===== src/rtl/wb_master_port.sv =====
// wb_master_port: Wishbone B4 pipelined initiator.
// Turns one valid/ready command into exactly one single-beat bus cycle and
// returns the slave's ack/err as a one-cycle response pulse. Only one
// transfer is ever outstanding.
// Optional feature macro: WB_MASTER_TIMEOUT_EN. When defined, a bus cycle
// that has not completed after TIMEOUT_CYCLES cycles in REQ+WAIT is aborted
// and reported as an error with rsp_timeout set.
module wb_master_port #(
    parameter int ADDR_WIDTH     = 16,
    parameter int DATA_WIDTH     = 32,
    parameter int GRANULE        = 8,
    parameter int TIMEOUT_CYCLES = 64,
    localparam int SEL_WIDTH     = DATA_WIDTH / GRANULE
) (
    input  logic                  clk_i,
    input  logic                  rst_i,
    // command side
    input  logic                  cmd_valid,
    output logic                  cmd_ready,
    input  logic                  cmd_we,
    input  logic [ADDR_WIDTH-1:0] cmd_adr,
    input  logic [DATA_WIDTH-1:0] cmd_dat,
    input  logic [SEL_WIDTH-1:0]  cmd_sel,
    // response side
    output logic                  rsp_valid,
    output logic [DATA_WIDTH-1:0] rsp_dat,
    output logic                  rsp_err,
    output logic                  rsp_timeout,
    // Wishbone initiator
    output logic                  cyc_o,
    output logic                  stb_o,
    output logic                  we_o,
    output logic [ADDR_WIDTH-1:0] adr_o,
    output logic [DATA_WIDTH-1:0] dat_o,
    output logic [SEL_WIDTH-1:0]  sel_o,
    input  logic [DATA_WIDTH-1:0] dat_i,
    input  logic                  ack_i,
    input  logic                  err_i,
    input  logic                  stall_i
);

    // The abort path needs at least one REQ and one WAIT cycle to make sense.
    if (TIMEOUT_CYCLES < 2) begin : g_bad_timeout
        $error("wb_master_port: TIMEOUT_CYCLES must be >= 2");
    end

    typedef enum logic [1:0] {
        S_IDLE = 2'd0,
        S_REQ  = 2'd1,
        S_WAIT = 2'd2
    } state_t;

    state_t state_q, state_d;

    logic                  cyc_q, cyc_d;
    logic                  stb_q, stb_d;
    logic                  we_q, we_d;
    logic [ADDR_WIDTH-1:0] adr_q, adr_d;
    logic [DATA_WIDTH-1:0] dat_q, dat_d;
    logic [SEL_WIDTH-1:0]  sel_q, sel_d;
    logic                  rsp_valid_q, rsp_valid_d;
    logic [DATA_WIDTH-1:0] rsp_dat_q, rsp_dat_d;
    logic                  rsp_err_q, rsp_err_d;

    logic accept;
    logic bus_done;
    logic timeout_hit;

    // Ready only in IDLE; reset blocks a handshake that would be lost anyway.
    assign cmd_ready = (state_q == S_IDLE) && !rst_i;
    assign accept    = cmd_valid && cmd_ready;
    // ack and err together are treated as an error completion.
    assign bus_done  = ack_i || err_i;

`ifdef WB_MASTER_TIMEOUT_EN
    localparam int CNT_W = $clog2(TIMEOUT_CYCLES + 1);

    logic [CNT_W-1:0] cnt_q, cnt_d;
    logic             rsp_timeout_q, rsp_timeout_d;

    // Bus-cycle age: cleared on accept, counts every REQ/WAIT cycle.
    always_comb begin
        cnt_d = cnt_q;
        if (accept) begin
            cnt_d = '0;
        end else if (state_q != S_IDLE) begin
            cnt_d = cnt_q + CNT_W'(1);
        end
    end

    // Abort on the edge where the age reaches the limit.
    assign timeout_hit = (state_q != S_IDLE) && (cnt_d == CNT_W'(TIMEOUT_CYCLES));

    // Timeout counter and sticky timeout flag registers.
    always_ff @(posedge clk_i) begin
        if (rst_i) begin
            cnt_q         <= '0;
            rsp_timeout_q <= 1'b0;
        end else begin
            cnt_q         <= cnt_d;
            rsp_timeout_q <= rsp_timeout_d;
        end
    end

    assign rsp_timeout = rsp_timeout_q;
`else
    assign timeout_hit = 1'b0;
    assign rsp_timeout = 1'b0;
`endif

    // State register.
    always_ff @(posedge clk_i) begin
        if (rst_i) begin
            state_q <= S_IDLE;
        end else begin
            state_q <= state_d;
        end
    end

    // Next-state logic: IDLE -> REQ on accept, REQ -> WAIT once not stalled,
    // WAIT -> IDLE on ack/err; timeout abandons either busy state.
    always_comb begin
        state_d = state_q;
        unique case (state_q)
            S_IDLE: if (accept) state_d = S_REQ;
            S_REQ: begin
                if (timeout_hit) begin
                    state_d = S_IDLE;
                end else if (!stall_i) begin
                    state_d = S_WAIT;
                end
            end
            S_WAIT: if (bus_done || timeout_hit) state_d = S_IDLE;
            default: state_d = S_IDLE;
        endcase
    end

    // Output logic: bus signals and response, all registered. Bus address/
    // data/select hold their last value while idle.
    always_comb begin
        cyc_d       = cyc_q;
        stb_d       = stb_q;
        we_d        = we_q;
        adr_d       = adr_q;
        dat_d       = dat_q;
        sel_d       = sel_q;
        rsp_valid_d = 1'b0;
        rsp_dat_d   = rsp_dat_q;
        rsp_err_d   = rsp_err_q;
`ifdef WB_MASTER_TIMEOUT_EN
        rsp_timeout_d = rsp_timeout_q;
`endif
        unique case (state_q)
            S_IDLE: begin
                if (accept) begin
                    cyc_d = 1'b1;
                    stb_d = 1'b1;
                    we_d  = cmd_we;
                    adr_d = cmd_adr;
                    dat_d = cmd_dat;
                    sel_d = cmd_sel;
                end
            end
            S_REQ: begin
                // ack/err are not looked at until the request is taken.
                if (timeout_hit) begin
                    cyc_d       = 1'b0;
                    stb_d       = 1'b0;
                    rsp_valid_d = 1'b1;
                    rsp_err_d   = 1'b1;
                    rsp_dat_d   = '0;
`ifdef WB_MASTER_TIMEOUT_EN
                    rsp_timeout_d = 1'b1;
`endif
                end else if (!stall_i) begin
                    stb_d = 1'b0;
                end
            end
            S_WAIT: begin
                // A real completion on the timeout edge takes priority.
                if (bus_done) begin
                    cyc_d       = 1'b0;
                    stb_d       = 1'b0;
                    rsp_valid_d = 1'b1;
                    rsp_err_d   = err_i;
                    rsp_dat_d   = we_q ? '0 : dat_i;
`ifdef WB_MASTER_TIMEOUT_EN
                    rsp_timeout_d = 1'b0;
`endif
                end else if (timeout_hit) begin
                    cyc_d       = 1'b0;
                    stb_d       = 1'b0;
                    rsp_valid_d = 1'b1;
                    rsp_err_d   = 1'b1;
                    rsp_dat_d   = '0;
`ifdef WB_MASTER_TIMEOUT_EN
                    rsp_timeout_d = 1'b1;
`endif
                end
            end
            default: begin
                cyc_d = 1'b0;
                stb_d = 1'b0;
            end
        endcase
    end

    // Bus and response registers; reset drops any cycle in flight silently.
    always_ff @(posedge clk_i) begin
        if (rst_i) begin
            cyc_q       <= 1'b0;
            stb_q       <= 1'b0;
            we_q        <= 1'b0;
            adr_q       <= '0;
            dat_q       <= '0;
            sel_q       <= '0;
            rsp_valid_q <= 1'b0;
            rsp_dat_q   <= '0;
            rsp_err_q   <= 1'b0;
        end else begin
            cyc_q       <= cyc_d;
            stb_q       <= stb_d;
            we_q        <= we_d;
            adr_q       <= adr_d;
            dat_q       <= dat_d;
            sel_q       <= sel_d;
            rsp_valid_q <= rsp_valid_d;
            rsp_dat_q   <= rsp_dat_d;
            rsp_err_q   <= rsp_err_d;
        end
    end

    assign cyc_o     = cyc_q;
    assign stb_o     = stb_q;
    assign we_o      = we_q;
    assign adr_o     = adr_q;
    assign dat_o     = dat_q;
    assign sel_o     = sel_q;
    assign rsp_valid = rsp_valid_q;
    assign rsp_dat   = rsp_dat_q;
    assign rsp_err   = rsp_err_q;

endmodule


===== config.mk =====
export PLATFORM = ihp-sg13g2
export DESIGN_NAME = wb_master_port
export DESIGN_NICKNAME = d
export VERILOG_FILES = /design/src/rtl/wb_master_port.sv
export SDC_FILE = /design/constraint.sdc
export NUM_CORES = 1
export LEC_CHECK = 0
export BUFFER_PORTS_ARGS = -buffer_cell sg13g2_buf_2
export CORE_AREA = 20 20 167 170
export CTS_CLUSTER_DIAMETER = 200
export DETAILED_ROUTE_END_ITERATION = 16
export DIE_AREA = 0 0 187 190
export PLACE_DENSITY_LB_ADDON = 0.05
export SLEW_MARGIN = 20
export SYNTH_ARGS = -nofsm -noshare
export SYNTH_HDL_FRONTEND = slang
export SYNTH_SLANG_ARGS = --single-unit

===== constraint.sdc =====
create_clock -name clk_i -period 3.05 [get_ports clk_i]
set_input_delay 0 -clock clk_i [delete_from_list [all_inputs] [get_ports clk_i]]
set_output_delay 0 -clock clk_i [all_outputs]
set_load 0.01 [all_outputs]

# Yosys cells after proc, flatten, opt, wreduce, memory -nomap -nowiden
# Cells that the tools add are included.
# W data, S select, Z words.
[totals]
register_bits = 91
input_bits = 91
[classes]
n_eq_ne = 5
n_mux = 13
bitwise_logic = 2
reduce_logical = 10
[op_table]
columns = ["cell", "count"]
rows = [
  ["$mux W32", 2],
  ["$mux W2", 3],
  ["$ne A2 B2 Y1 const B", 3],
  ["$pmux W1 S3", 2],
  ["$pmux W2 S3", 1],
  ["$reduce_and A3 Y1", 2],
  ["$mux W1", 5],
  ["$reduce_and A2 Y1", 2],
  ["$eq A2 B1 Y1 const B", 1],
  ["$eq A2 B2 Y1 const B", 1],
  ["$logic_and A1 B1 Y1", 2],
  ["$logic_not A2 Y1", 1],
  ["$not A1 Y1", 2],
  ["$reduce_or A2 Y1", 1],
  ["$logic_not A1 Y1", 1],
  ["$logic_or A1 B1 Y1", 1],
]

# Logic depth before layout (Yosys ltp)
# Gate-level depths: netlist of the first run.
[depth]
ltp_word = 5
depth_mapped = 5
ltp_nobuf = 3

# Least setup slack after synthesis of the first run
# Ideal clock, no wire load.
[synth_path]
kind = "reg-to-reg"
startpoint = "reg state_q[0]"
endpoint = "reg rsp_dat_q[10] (netlist: rsp_dat[10])"
arrival_time_ps = 878
required_ps = 2934
slack_ps = 2055
stages_incl_launch_ff = 5
period_less_slack_ps = 995
path_cell_list = "dfrbpq_1 -> nand2b_2 -> nor4_2 -> buf_8 -> a21o_1"
[synth_between]
elab_chain_cells = 2
[synth_lines]
columns = ["element", "line", "rtl"]
rows = [
  ["start, declared", "53", "state_t state_q, state_d;"],
  ["start signal, assigned", "116", "state_q <= state_d;"],
  ["$eq A2 B2 Y1", "153", "unique case (state_q)"],
  ["$reduce_and A2 Y1 (no source line)", "--", ""],
  ["end signal, assigned", "228", "rsp_dat_q <= rsp_dat_d;"],
  ["end, declared", "62", "logic [DATA_WIDTH-1:0] rsp_dat_q, rsp_dat_d;"],
]
# Every way passes these cells.
# A chain may end at the register's enable or synchronous reset.

# Worst setup path in the final report of the first run
[layout_path]
startpoint = "reg state_q[0]"
endpoint = "reg dat_q[28] (netlist: dat_o[28])"
[layout_between]
elab_chain_cells = 4
[layout_lines]
columns = ["element", "line", "rtl"]
rows = [
  ["$logic_not A2 Y1 (*)", "70, 153", ""],
  ["$logic_and A1 B1 Y1", "70", "assign cmd_ready = (state_q == S_IDLE) && !rst_i;"],
  ["$logic_and A1 B1 Y1", "71", "assign accept = cmd_valid && cmd_ready;"],
  ["$reduce_and A2 Y1 (no source line) (*)", "--", ""],
  ["end signal, assigned", "225", "dat_q <= dat_d;"],
  ["end, declared", "59", "logic [DATA_WIDTH-1:0] dat_q, dat_d;"],
]
# Mark *: on every way between the ends. The rest lies on a longest branch, timed or not.

==> impl_metrics.yaml, run 1 <==
power:
  vdd_drop_max_v: 0.005353
  clkPwrFrac_pct: 36.3
  p_int_mw: 2.669
  power_density_nw_per_um2: 266.5
  comb_power_share_pct: 10.0
  p_leak_nw: 668.5
  seq_power_share_pct: 53.7
  power_switching_uw: 495.9
  swShare_pct: 15.67
setup_path:
  critical_path_required_ns: 3.22
  worstReg2RegStart: "state_q[0]$_SDFFE_PP0P_"
  timing.critical_path.cells: "buf_1 -> nor3_1 -> nand2_1 -> buf_1 -> mux2_1 -> dlygate4sd3_1"
  cp_common_cell: "buf_1"
  reg2reg_setup_slack_ns: 1.57
  path_class: "reg2reg"
  rr_worst_depth: 6
  worstSetupEndpointType: "register"
  cp_data_arrival_time_ns: 1.65
  path_max_fanout: 8
  max_stage_delay_ns: 0.37
  cp_slowest_cell: "dlygate4sd3_1"
  worst_setup_path_start_kind: "register"
  regToRegEndpoint: "dat_o[28]$_SDFFE_PP0P_"
clocking:
  clk-insertion-delay-late_ns: 0.29
  cts_made_buffers: 17
  clockBufferDepth: 2
  cts_max_level: 4
  numClockSinks: 90
  tritoncts: "done"
  cts_setup_buffers: 0
  holdBufCountCts: 92
  clk_pin_slew_ns: 0.03
  cts_root_buf: "buf_8"
  cts_resized: 0
drt:
  dr.pass1.iters: 4
  metal2Wirelength_um: 10790
  route.metal3.wl_um: 7700
  vias_per_cell: 4.629
  ant_nets: 0
  wl_um: 18600
  routedWlPerCell_um: 25.34
  wl_metal4_um: 113
  drtIter0Drc: 144
  drc_errors: 0
  via_count: 3398
sta:
  hold_violations: 0
  skew_ns: 0.004792
  fin_tns_setup_ns: 0
  setup_violations: 0
  rsz0062_at_grt: "false"
  worstMarginPinSlew_ns: 0.2557
  final.period_utilization_pct: 48.46
  drv_fanout: 1
  period_needed_ns: 1.478
  relSlewSlack_pct: 89.80
  clock.fmax_mhz: 676.6
  slew_viol_final: 0
min_path:
  whs_endpoint: "rsp_dat[27]$_SDFFE_PP0P_"
  min-delay-start: "rst_i"
  hold_depth: 4
  hold_path_class: "in2reg"
finish:
  synthToLayoutAreaGrowth_pct: 60.13
  n_antenna_cell: 0
  final_cell_count_no_fill: 734
  final_common_cell: "buf_2"
  drive_above_1_share_pct: 27.11
  final_nets: 821
  mostFrequentLayoutCells: "buf_2 (180), dlygate4sd3_1 (92), dfrbpq_1 (90), tiehi (90), nor2b_1 (57)"
placement:
  port_buffers: 180
  placed_cells: 619
  gp_congestion: 0.5820
  hpwl_um: 14240
yosys:
  synthesis.area_sq_um: 7417
  yosys_register_bits: 90
  ys.warnings.count: 1
  ys_seq_area_share_pct: 59.44
  syn-mean-instance-area_sq_um: 21.56
  synth_cells: 344
  synth_cell_type_count: 22
floorplanning:
  die_area_sq_um: 35530
  tap_cells: 0
  die_w_um: 187
  io_pins: 182
  core_area_sq_um: 21030
  fp.dieH_um: 190
  initial_core_util_pct: 35.27
  rows: 38
run_status:
  run_status: "complete, but fails checks"
  violations: "fanout limit"
grt:
  grt_max_degree: 17
  grt_pass1_wl_um: 27760
  grtUsageTotal_pct: 7.040
  grt_remaining_overflow: 0
  antenna_found_initial: 0
  grt_pass1_vias: 3838
flow_run:
  maxCapViolCount: 0
==> registers in the layout (all words and copies together), names as in the netlist <==
register   flops
state_q        2
rsp_err        1
we_o           1
dat_o         32
rsp_dat       32
cyc_o          1
adr_o         16
sel_o          4
rsp_valid      1
==> worst max path at each step <==
| stage | start | end | slack (ns) |
|---|---|---|---|
| finish | state_q[0]$_SDFFE_PP0P_ | dat_o[28]$_SDFFE_PP0P_ | 1.57 |
| global placement | state_q[0]$_SDFFE_PP0P_ | sel_o[1]$_SDFFE_PP0P_ | 1.71 |
| floorplan | state_q[0]$_SDFFE_PP0P_ | rsp_dat[10]$_SDFFE_PP0P_ | 2.06 |
| detailed placement | state_q[0]$_SDFFE_PP0P_ | sel_o[1]$_SDFFE_PP0P_ | 1.68 |
| CTS | state_q[0]$_SDFFE_PP0P_ | dat_o[28]$_SDFFE_PP0P_ | 1.55 |
| global route | state_q[0]$_SDFFE_PP0P_ | dat_o[28]$_SDFFE_PP0P_ | 1.42 |
==> layout make-up <==
cell class / instances / area (sq um)
clock buffer: 17 / 749.3
clock inverter: 6 / 32.66
fill: 1136 / 9152
inverter: 1 / 5.443
multi-input combinational: 223 / 2638
sequential: 90 / 4409
tie: 91 / 660.4
timing repair buffer: 306 / 3382
==> metal layers <==
layer / GRT usage, % / part of all wire, %
Metal2: 18.55 / 58
Metal4: 0 / 0.61
Metal3: 10.41 / 41
Metal5: 0 / 0
==> synthesized netlist by cell type <==
library cell | count | area, sq um
a21o_1 | 32 | 406.4
a21oi_1 | 33 | 299.4
a22oi_1 | 2 | 21.70
buf_1 | 17 | 123.4
buf_2 | 1 | 9.072
buf_4 | 2 | 29.03
buf_8 | 8 | 188.7
dfrbpq_1 | 90 | 4409
inv_1 | 1 | 5.443
mux2_1 | 53 | 961.6
nand2_1 | 1 | 7.258
nand2b_1 | 33 | 299.4
nand2b_2 | 1 | 14.52
nand3b_1 | 1 | 12.70
nor2_1 | 3 | 21.77
nor2b_1 | 57 | 517.1
nor3_1 | 4 | 36.29
nor4_2 | 1 | 21.77
o21ai_1 | 1 | 9.072
or2_1 | 1 | 9.072
tiehi | 1 | 7.258
tielo | 1 | 7.258
==> power by group through the flow <==
stage	registers, mW	logic [mW]	clock network, mW
finish	1.70	0.316	1.15
global route	1.71	0.342	1.22
CTS	1.70	0.317	1.18
detailed placement	1.71	0.242	0
global placement	1.71	0.241	0
floorplan	1.72	0.125	0
==> through the flow <==
step / util, % / total power [mW] / area, sq um / hold WS, ns / setup WS [ns]
after global placement: 45.62 / 1.955 / 9593 / 0.1883 / 1.711
after CTS: 56.48 / 3.200 / 11880 / 0.02299 / 1.546
final: 56.48 / 3.166 / 11880 / 0.03812 / 1.572
after floorplan: - / 1.847 / 8063 / 0.04157 / 2.055
after detailed placement: 45.62 / 1.957 / 9593 / 0.1900 / 1.677
after global routing: 56.48 / 3.267 / 11880 / 0.03897 / 1.420
==> worst max-delay path: cells and delay by family, from the launching register on <==
family        cells  cell delay [ns]
buf+inv           3             0.69
mux               1             0.15
flops             1             0.17
simple gates      2             0.34
==> cells by family (layout without fill, tap and decap cells) <==
kind of cell    count (synthesis)  after routing  share of synthesized area [%]
buf+inv                        29            330                          4.795
simple gates                  102            102                          12.67
mux                            53             53                          12.96
flops                          90             90                          59.44
compound gates                 68             68                          9.931
other cells                     2             91                         0.1957
Note: power is estimated with default switching activity, not from simulation.
==> inputs of run 2 (changes only) <==
clock period = 1.2 ns   (was 3.05 ns; I/O delays follow)
==> run 2 against run 1 <==
  * The flow still finishes with violations (fanout limit)
  * Fmax is 31% higher
  * Critical path depth stayed put
  * Combinational power grew to 2.6 times the previous value
  * Register-to-register slack worse by 1.5 ns
  * Largest cell class unchanged
  * Sequential power grew to 2.5 times the previous value
  * Cell area is 0.53% higher
  * Total power grew to 2.5 times the previous value
  * Highest routed layer unchanged
  * Core utilization is 0.30 points higher
  * Wire length is 1.1% lower
  * Clock-buffer cell count stayed put
==> impl_metrics.yaml, run 2 (synthesis results as in run 1) <==
floorplanning:
  die_w_um: 187
  fp.dieH_um: 190
  initial_core_util_pct: 35.27
  core_area_sq_um: 21030
  rows: 38
  tap_cells: 0
  io_pins: 182
  die_area_sq_um: 35530
drt:
  drtIter0Drc: 128
  routedWlPerCell_um: 24.97
  vias_per_cell: 4.601
  dr.pass1.iters: 4
  via_count: 3391
  drc_errors: 0
  ant_nets: 0
  wl_um: 18400
clocking:
  clockBufferDepth: 2
  clk-insertion-delay-late_ns: 0.29
  numClockSinks: 90
  tritoncts: "done"
  cts_made_buffers: 17
  cts_root_buf: "buf_8"
  clk_pin_slew_ns: 0.03
  cts_max_level: 4
placement:
  port_buffers: 180
  hpwl_um: 14200
  placed_area_sq_um: 9689
  placed_cells: 624
  gp_congestion: 0.5682
sta:
  clock.fmax_mhz: 887.0
  relSlewSlack_pct: 92.88
  rsz0062_at_grt: "false"
  skew_ns: 0.002509
  worstMarginPinSlew_ns: 0.1784
  hold_violations: 0
  slew_viol_final: 0
  setup_violations: 0
  drv_fanout: 1
  fin_tns_setup_ns: 0
  period_needed_ns: 1.127
  final.period_utilization_pct: 93.94
finish:
  drive_above_1_share_pct: 28.49
  n_fill_cell: 1140
  n_antenna_cell: 0
  final_common_cell: "buf_2"
  fin_area_sq_um: 11940
  mostFrequentLayoutCells: "buf_2 (187), dfrbpq_1 (90), tiehi (90), dlygate4sd3_1 (90), nor2b_1 (57)"
  final_nets: 824
  final_cell_count_no_fill: 737
  synthToLayoutAreaGrowth_pct: 60.98
setup_path:
  path_class: "reg2reg"
  cp_data_arrival_time_ns: 1.30
  reg2reg_setup_slack_ns: 0.07
  worstSetupEndpointType: "register"
  cp_slowest_cell: "dlygate4sd3_1"
  max_stage_delay_ns: 0.38
  worst-path-buf-inv: 3
  crit_family: "buffers and inverters"
  critical_path_required_ns: 1.37
  path_max_fanout: 8
  timing.critical_path.cells: "buf_1 -> nor2b_1 -> buf_8 -> a22oi_1 -> dlygate4sd3_1 -> nor2_1"
  worst_setup_path_start_kind: "register"
flow_run:
  maxCapViolCount: 0
grt:
  grt_pass1_vias: 3831
  grt_remaining_overflow: 0
  antenna_found_initial: 0
  grtUsageTotal_pct: 6.951
  grt_max_degree: 17
  grt_pass1_wl_um: 27240
power:
  p_total_mw: 8.049
  vdd_drop_max_v: 0.007670
  p_leak_nw: 665.7
  power_density_nw_per_um2: 674.1
run_status:
  violations: "fanout limit"
  run_status: "complete, but fails checks"
min_path:
  hold_path_class: "in2reg"
-- run 2: path summary, 6_finish.rpt --
path,depth (start not counted),to,start
setup / recovery,6,rsp_err$_SDFFE_PP0P_,state_q[0]$_SDFFE_PP0P_
hold / removal,3,dat_o[17]$_SDFFE_PP0P_,rst_i
setup reg to reg,6,rsp_err$_SDFFE_PP0P_,state_q[0]$_SDFFE_PP0P_
hold reg to reg,2,cyc_o$_SDFFE_PP0P_,cyc_o$_SDFFE_PP0P_
-- run 2: worst reg2reg max path, stage by stage (launching register included) --
cell           delay, ns
dfrbpq_1            0.21
buf_1               0.11
nor2b_1             0.10
buf_8               0.11
a22oi_1             0.06
dlygate4sd3_1       0.38
nor2_1              0.05
-- run 2: layout make-up --
class | instances | area, sq um | area share, %
tie | 91 | 660.4 | 5.531
timing repair buffer | 309 | 3446 | 28.86
inverter | 1 | 5.443 | 0.04559
sequential | 90 | 4409 | 36.92
multi-input combinational | 223 | 2638 | 22.09
clock buffer | 17 | 749.3 | 6.276
clock inverter | 6 | 32.66 | 0.2735
-- run 2: power by group --
part	switching [mW]	total (mW)	internal [mW]
sequential	0.0532	4.32	4.27
clock	0.915	2.92	2.01
combinational	0.294	0.806	0.512
-- run 2: per-stage QoR --
| stage | setup WS, ns | hold slack (ns) | utilization (%) |
|---|---|---|---|
| finish | 0.07266 | 0.02670 | 56.78 |
| global route | 0.01774 | 0.04057 | 56.78 |
| CTS | 0.07421 | 0.02356 | 56.78 |
| detailed placement | 0.1336 | 0.1907 | 46.07 |
| global placement | 0.1517 | 0.1886 | 46.07 |
| floorplan | 0.2054 | 0.04157 | - |
-- run 2: routing by layer --
| layer | GRT usage, % | share of wire [%] | up-vias | routed length (um) |
|---|---|---|---|---|
| Metal3 | 10.36 | 42 | 12 | 7703 |
| Metal1 | - | - | 1925 | - |
| Metal4 | 0 | 0.26 | 0 | 47 |
| Metal5 | 0 | 0 | - | 0 |
| Metal2 | 18.21 | 58 | 1454 | 10650 |
-- run 2: timing repair --
action	CTS	global route
hold buffers	90	0
setup buffers	0	0
endpoints found under the hold margin	89	0
resized for setup	0	0
==> inputs of run 3 (changes only) <==
PLACE_DENSITY_LB_ADDON = unset   (was 0.05)
==> run 3 against run 2 <==
  * The flow still finishes with violations (fanout limit)
  * Critical path depth unchanged
  * Clock power about the same
  * Sequential power about the same
  * Cell count increased by 0.27%
  * Setup slack improved by 0.029 ns
  * Wire length increased by 2.6%
  * First-iteration DRC count increased by 29%
  * Highest routed layer unchanged
  * Non-clock buffer count increased by 2
  * Cell area decreased by 0.11%
  * Hold slack improved by 0.056 ns
  * Die area unchanged
  * Largest power group unchanged
  * Sequential share of layout area about the same
==> impl_metrics.yaml, run 3 (synthesis results as in run 1) <==
drt:
  dr.pass1.iters: 4
  via_count: 3481
  drc_errors: 0
  vias_per_cell: 4.710
  drtIter0Drc: 165
  routedWlPerCell_um: 25.56
  wl_um: 18890
  ant_nets: 0
grt:
  grt_remaining_overflow: 0
  grtUsageTotal_pct: 7.093
  grt_pass1_wl_um: 27820
  grt_pass1_vias: 3884
  antenna_found_initial: 0
  grt_max_degree: 17
setup_path:
  path_class: "reg2reg"
  cp_common_cell: "buf_1"
  worstReg2RegStart: "state_q[1]$_SDFFE_PP0P_"
  worst_setup_path_start_kind: "register"
  max_stage_delay_ns: 0.18
  worstSetupEndpointType: "register"
  crit_family: "buffers and inverters"
  rr_worst_depth: 6
  path_max_fanout: 8
  cp_slowest_cell: "dfrbpq_1"
  worstSetupPathDepth: 6
  worst-path-buf-inv: 3
  reg2reg_setup_slack_ns: 0.10
  critical_path_required_ns: 1.38
  cp_data_arrival_time_ns: 1.28
  regToRegEndpoint: "rsp_dat[17]$_SDFFE_PP0P_"
  timing.critical_path.cells: "buf_1 -> nor2b_1 -> buf_1 -> buf_2 -> a21oi_1 -> a21o_1"
finish:
  final_common_cell: "buf_2"
  final_nets: 826
  n_antenna_cell: 0
  synthToLayoutAreaGrowth_pct: 60.81
  mostFrequentLayoutCells: "buf_2 (190), dfrbpq_1 (90), tiehi (90), dlygate4sd3_1 (89), nor2b_1 (57)"
  final_core_util_pct: 56.72
  drive_above_1_share_pct: 28.55
min_path:
  min-delay-start: "rst_i"
  hold_path_class: "in2reg"
  whs_endpoint: "rsp_dat[30]$_SDFFE_PP0P_"
  hold_depth: 4
sta:
  holdWs_ns: 0.08230
  period_needed_ns: 1.098
  rsz0062_at_grt: "false"
  drv_fanout: 1
  slew_viol_final: 0
  worstMarginPinSlew_ns: 0.2157
  hold_violations: 0
  relSlewSlack_pct: 91.40
  clock.fmax_mhz: 910.8
  setup_violations: 0
  final.period_utilization_pct: 91.50
  skew_ns: 0.003435
  fin_tns_setup_ns: 0
floorplanning:
  io_pins: 182
  core_area_sq_um: 21030
  fp.dieH_um: 190
  rows: 38
  die_area_sq_um: 35530
  initial_core_util_pct: 35.27
  die_w_um: 187
  tap_cells: 0
power:
  swShare_pct: 15.86
  p_int_mw: 6.786
  p_leak_nw: 675.8
  comb_power_share_pct: 10.1
  clkPwrFrac_pct: 36.4
  power_density_nw_per_um2: 676.2
  power_switching_mw: 1.279
  vdd_drop_max_v: 0.006633
  seq_power_share_pct: 53.6
clocking:
  clk-insertion-delay-late_ns: 0.29
  cts_root_buf: "buf_8"
  cts_made_buffers: 17
  clockBufferDepth: 2
  clk_pin_slew_ns: 0.03
  cts_max_level: 4
  tritoncts: "done"
  numClockSinks: 90
placement:
  gp_congestion: 0.5799
  hpwl_um: 14410
  port_buffers: 180
run_status:
  violations: "fanout limit"
  run_status: "complete, but fails checks"
flow_run:
  maxCapViolCount: 0
-- run 3: timing repair --
action | 4_1_cts | 5_1_grt
hold endpoints to repair | 89 | 0
endpoints found under the setup margin | 0 | 16
resized for setup | 0 | 3
hold buffers | 89 | 0
setup buffers | 0 | 0
-- run 3: worst max path at each step --
stage | slack, ns | from | endpoint
3_5_place_dp | 0.06 | state_q[1]$_SDFFE_PP0P_ | rsp_dat[17]$_SDFFE_PP0P_
2_1_floorplan | 0.21 | state_q[0]$_SDFFE_PP0P_ | rsp_dat[10]$_SDFFE_PP0P_
5_1_grt | 0.004 | state_q[1]$_SDFFE_PP0P_ | rsp_dat[7]$_SDFFE_PP0P_
6_report | 0.10 | state_q[1]$_SDFFE_PP0P_ | rsp_dat[17]$_SDFFE_PP0P_
3_3_place_gp | 0.10 | state_q[1]$_SDFFE_PP0P_ | rsp_dat[16]$_SDFFE_PP0P_
4_1_cts | 0.05 | state_q[1]$_SDFFE_PP0P_ | rsp_dat[17]$_SDFFE_PP0P_
-- run 3: final cells by class --
cell class              instances  area, sq um
clock buffers                  17        749.3
clock inverters                 6        32.66
fillers                      1080         9101
inverters                       1        5.443
multi-input cells             223         2638
flip-flops and latches         90         4409
tie cells                      91        660.4
repair buffers                311         3433
-- run 3: metrics by stage --
step / setup WS [ns] / area (sq um) / cells / power [mW]
floorplan: 0.2054 / 8063 / 433 / 4.694
global placement: 0.1040 / 9687 / 627 / 4.967
detailed placement: 0.05696 / 9687 / 627 / 4.980
CTS: 0.04676 / 11920 / 739 / 8.132
global route: 0.004322 / 11930 / 739 / 8.321
finish: 0.1020 / 11930 / 739 / 8.065
-- run 3: worst register-to-register path, stage delays in order, from the launching register on --
cell and delay (ns):
dfrbpq_1 0.18, buf_1 0.13, nor2b_1 0.14, buf_1 0.16, buf_2 0.16, a21oi_1 0.09
a21o_1 0.12
-- run 3: per-layer routing --
metal   routed length [um]  track usage [%]
Metal3                8738            11.67
Metal4                 145                0
Metal5                   0                0
Metal2               10010            17.20
-- run 3: power by group through the flow --
stage               clock network, mW  registers [mW]  logic, mW
floorplan                           0            4.38      0.317
global placement                    0            4.35      0.617
detailed placement                  0            4.36      0.625
CTS                              3.00            4.32      0.809
global route                     3.11            4.33      0.877
finish                           2.93            4.32      0.814
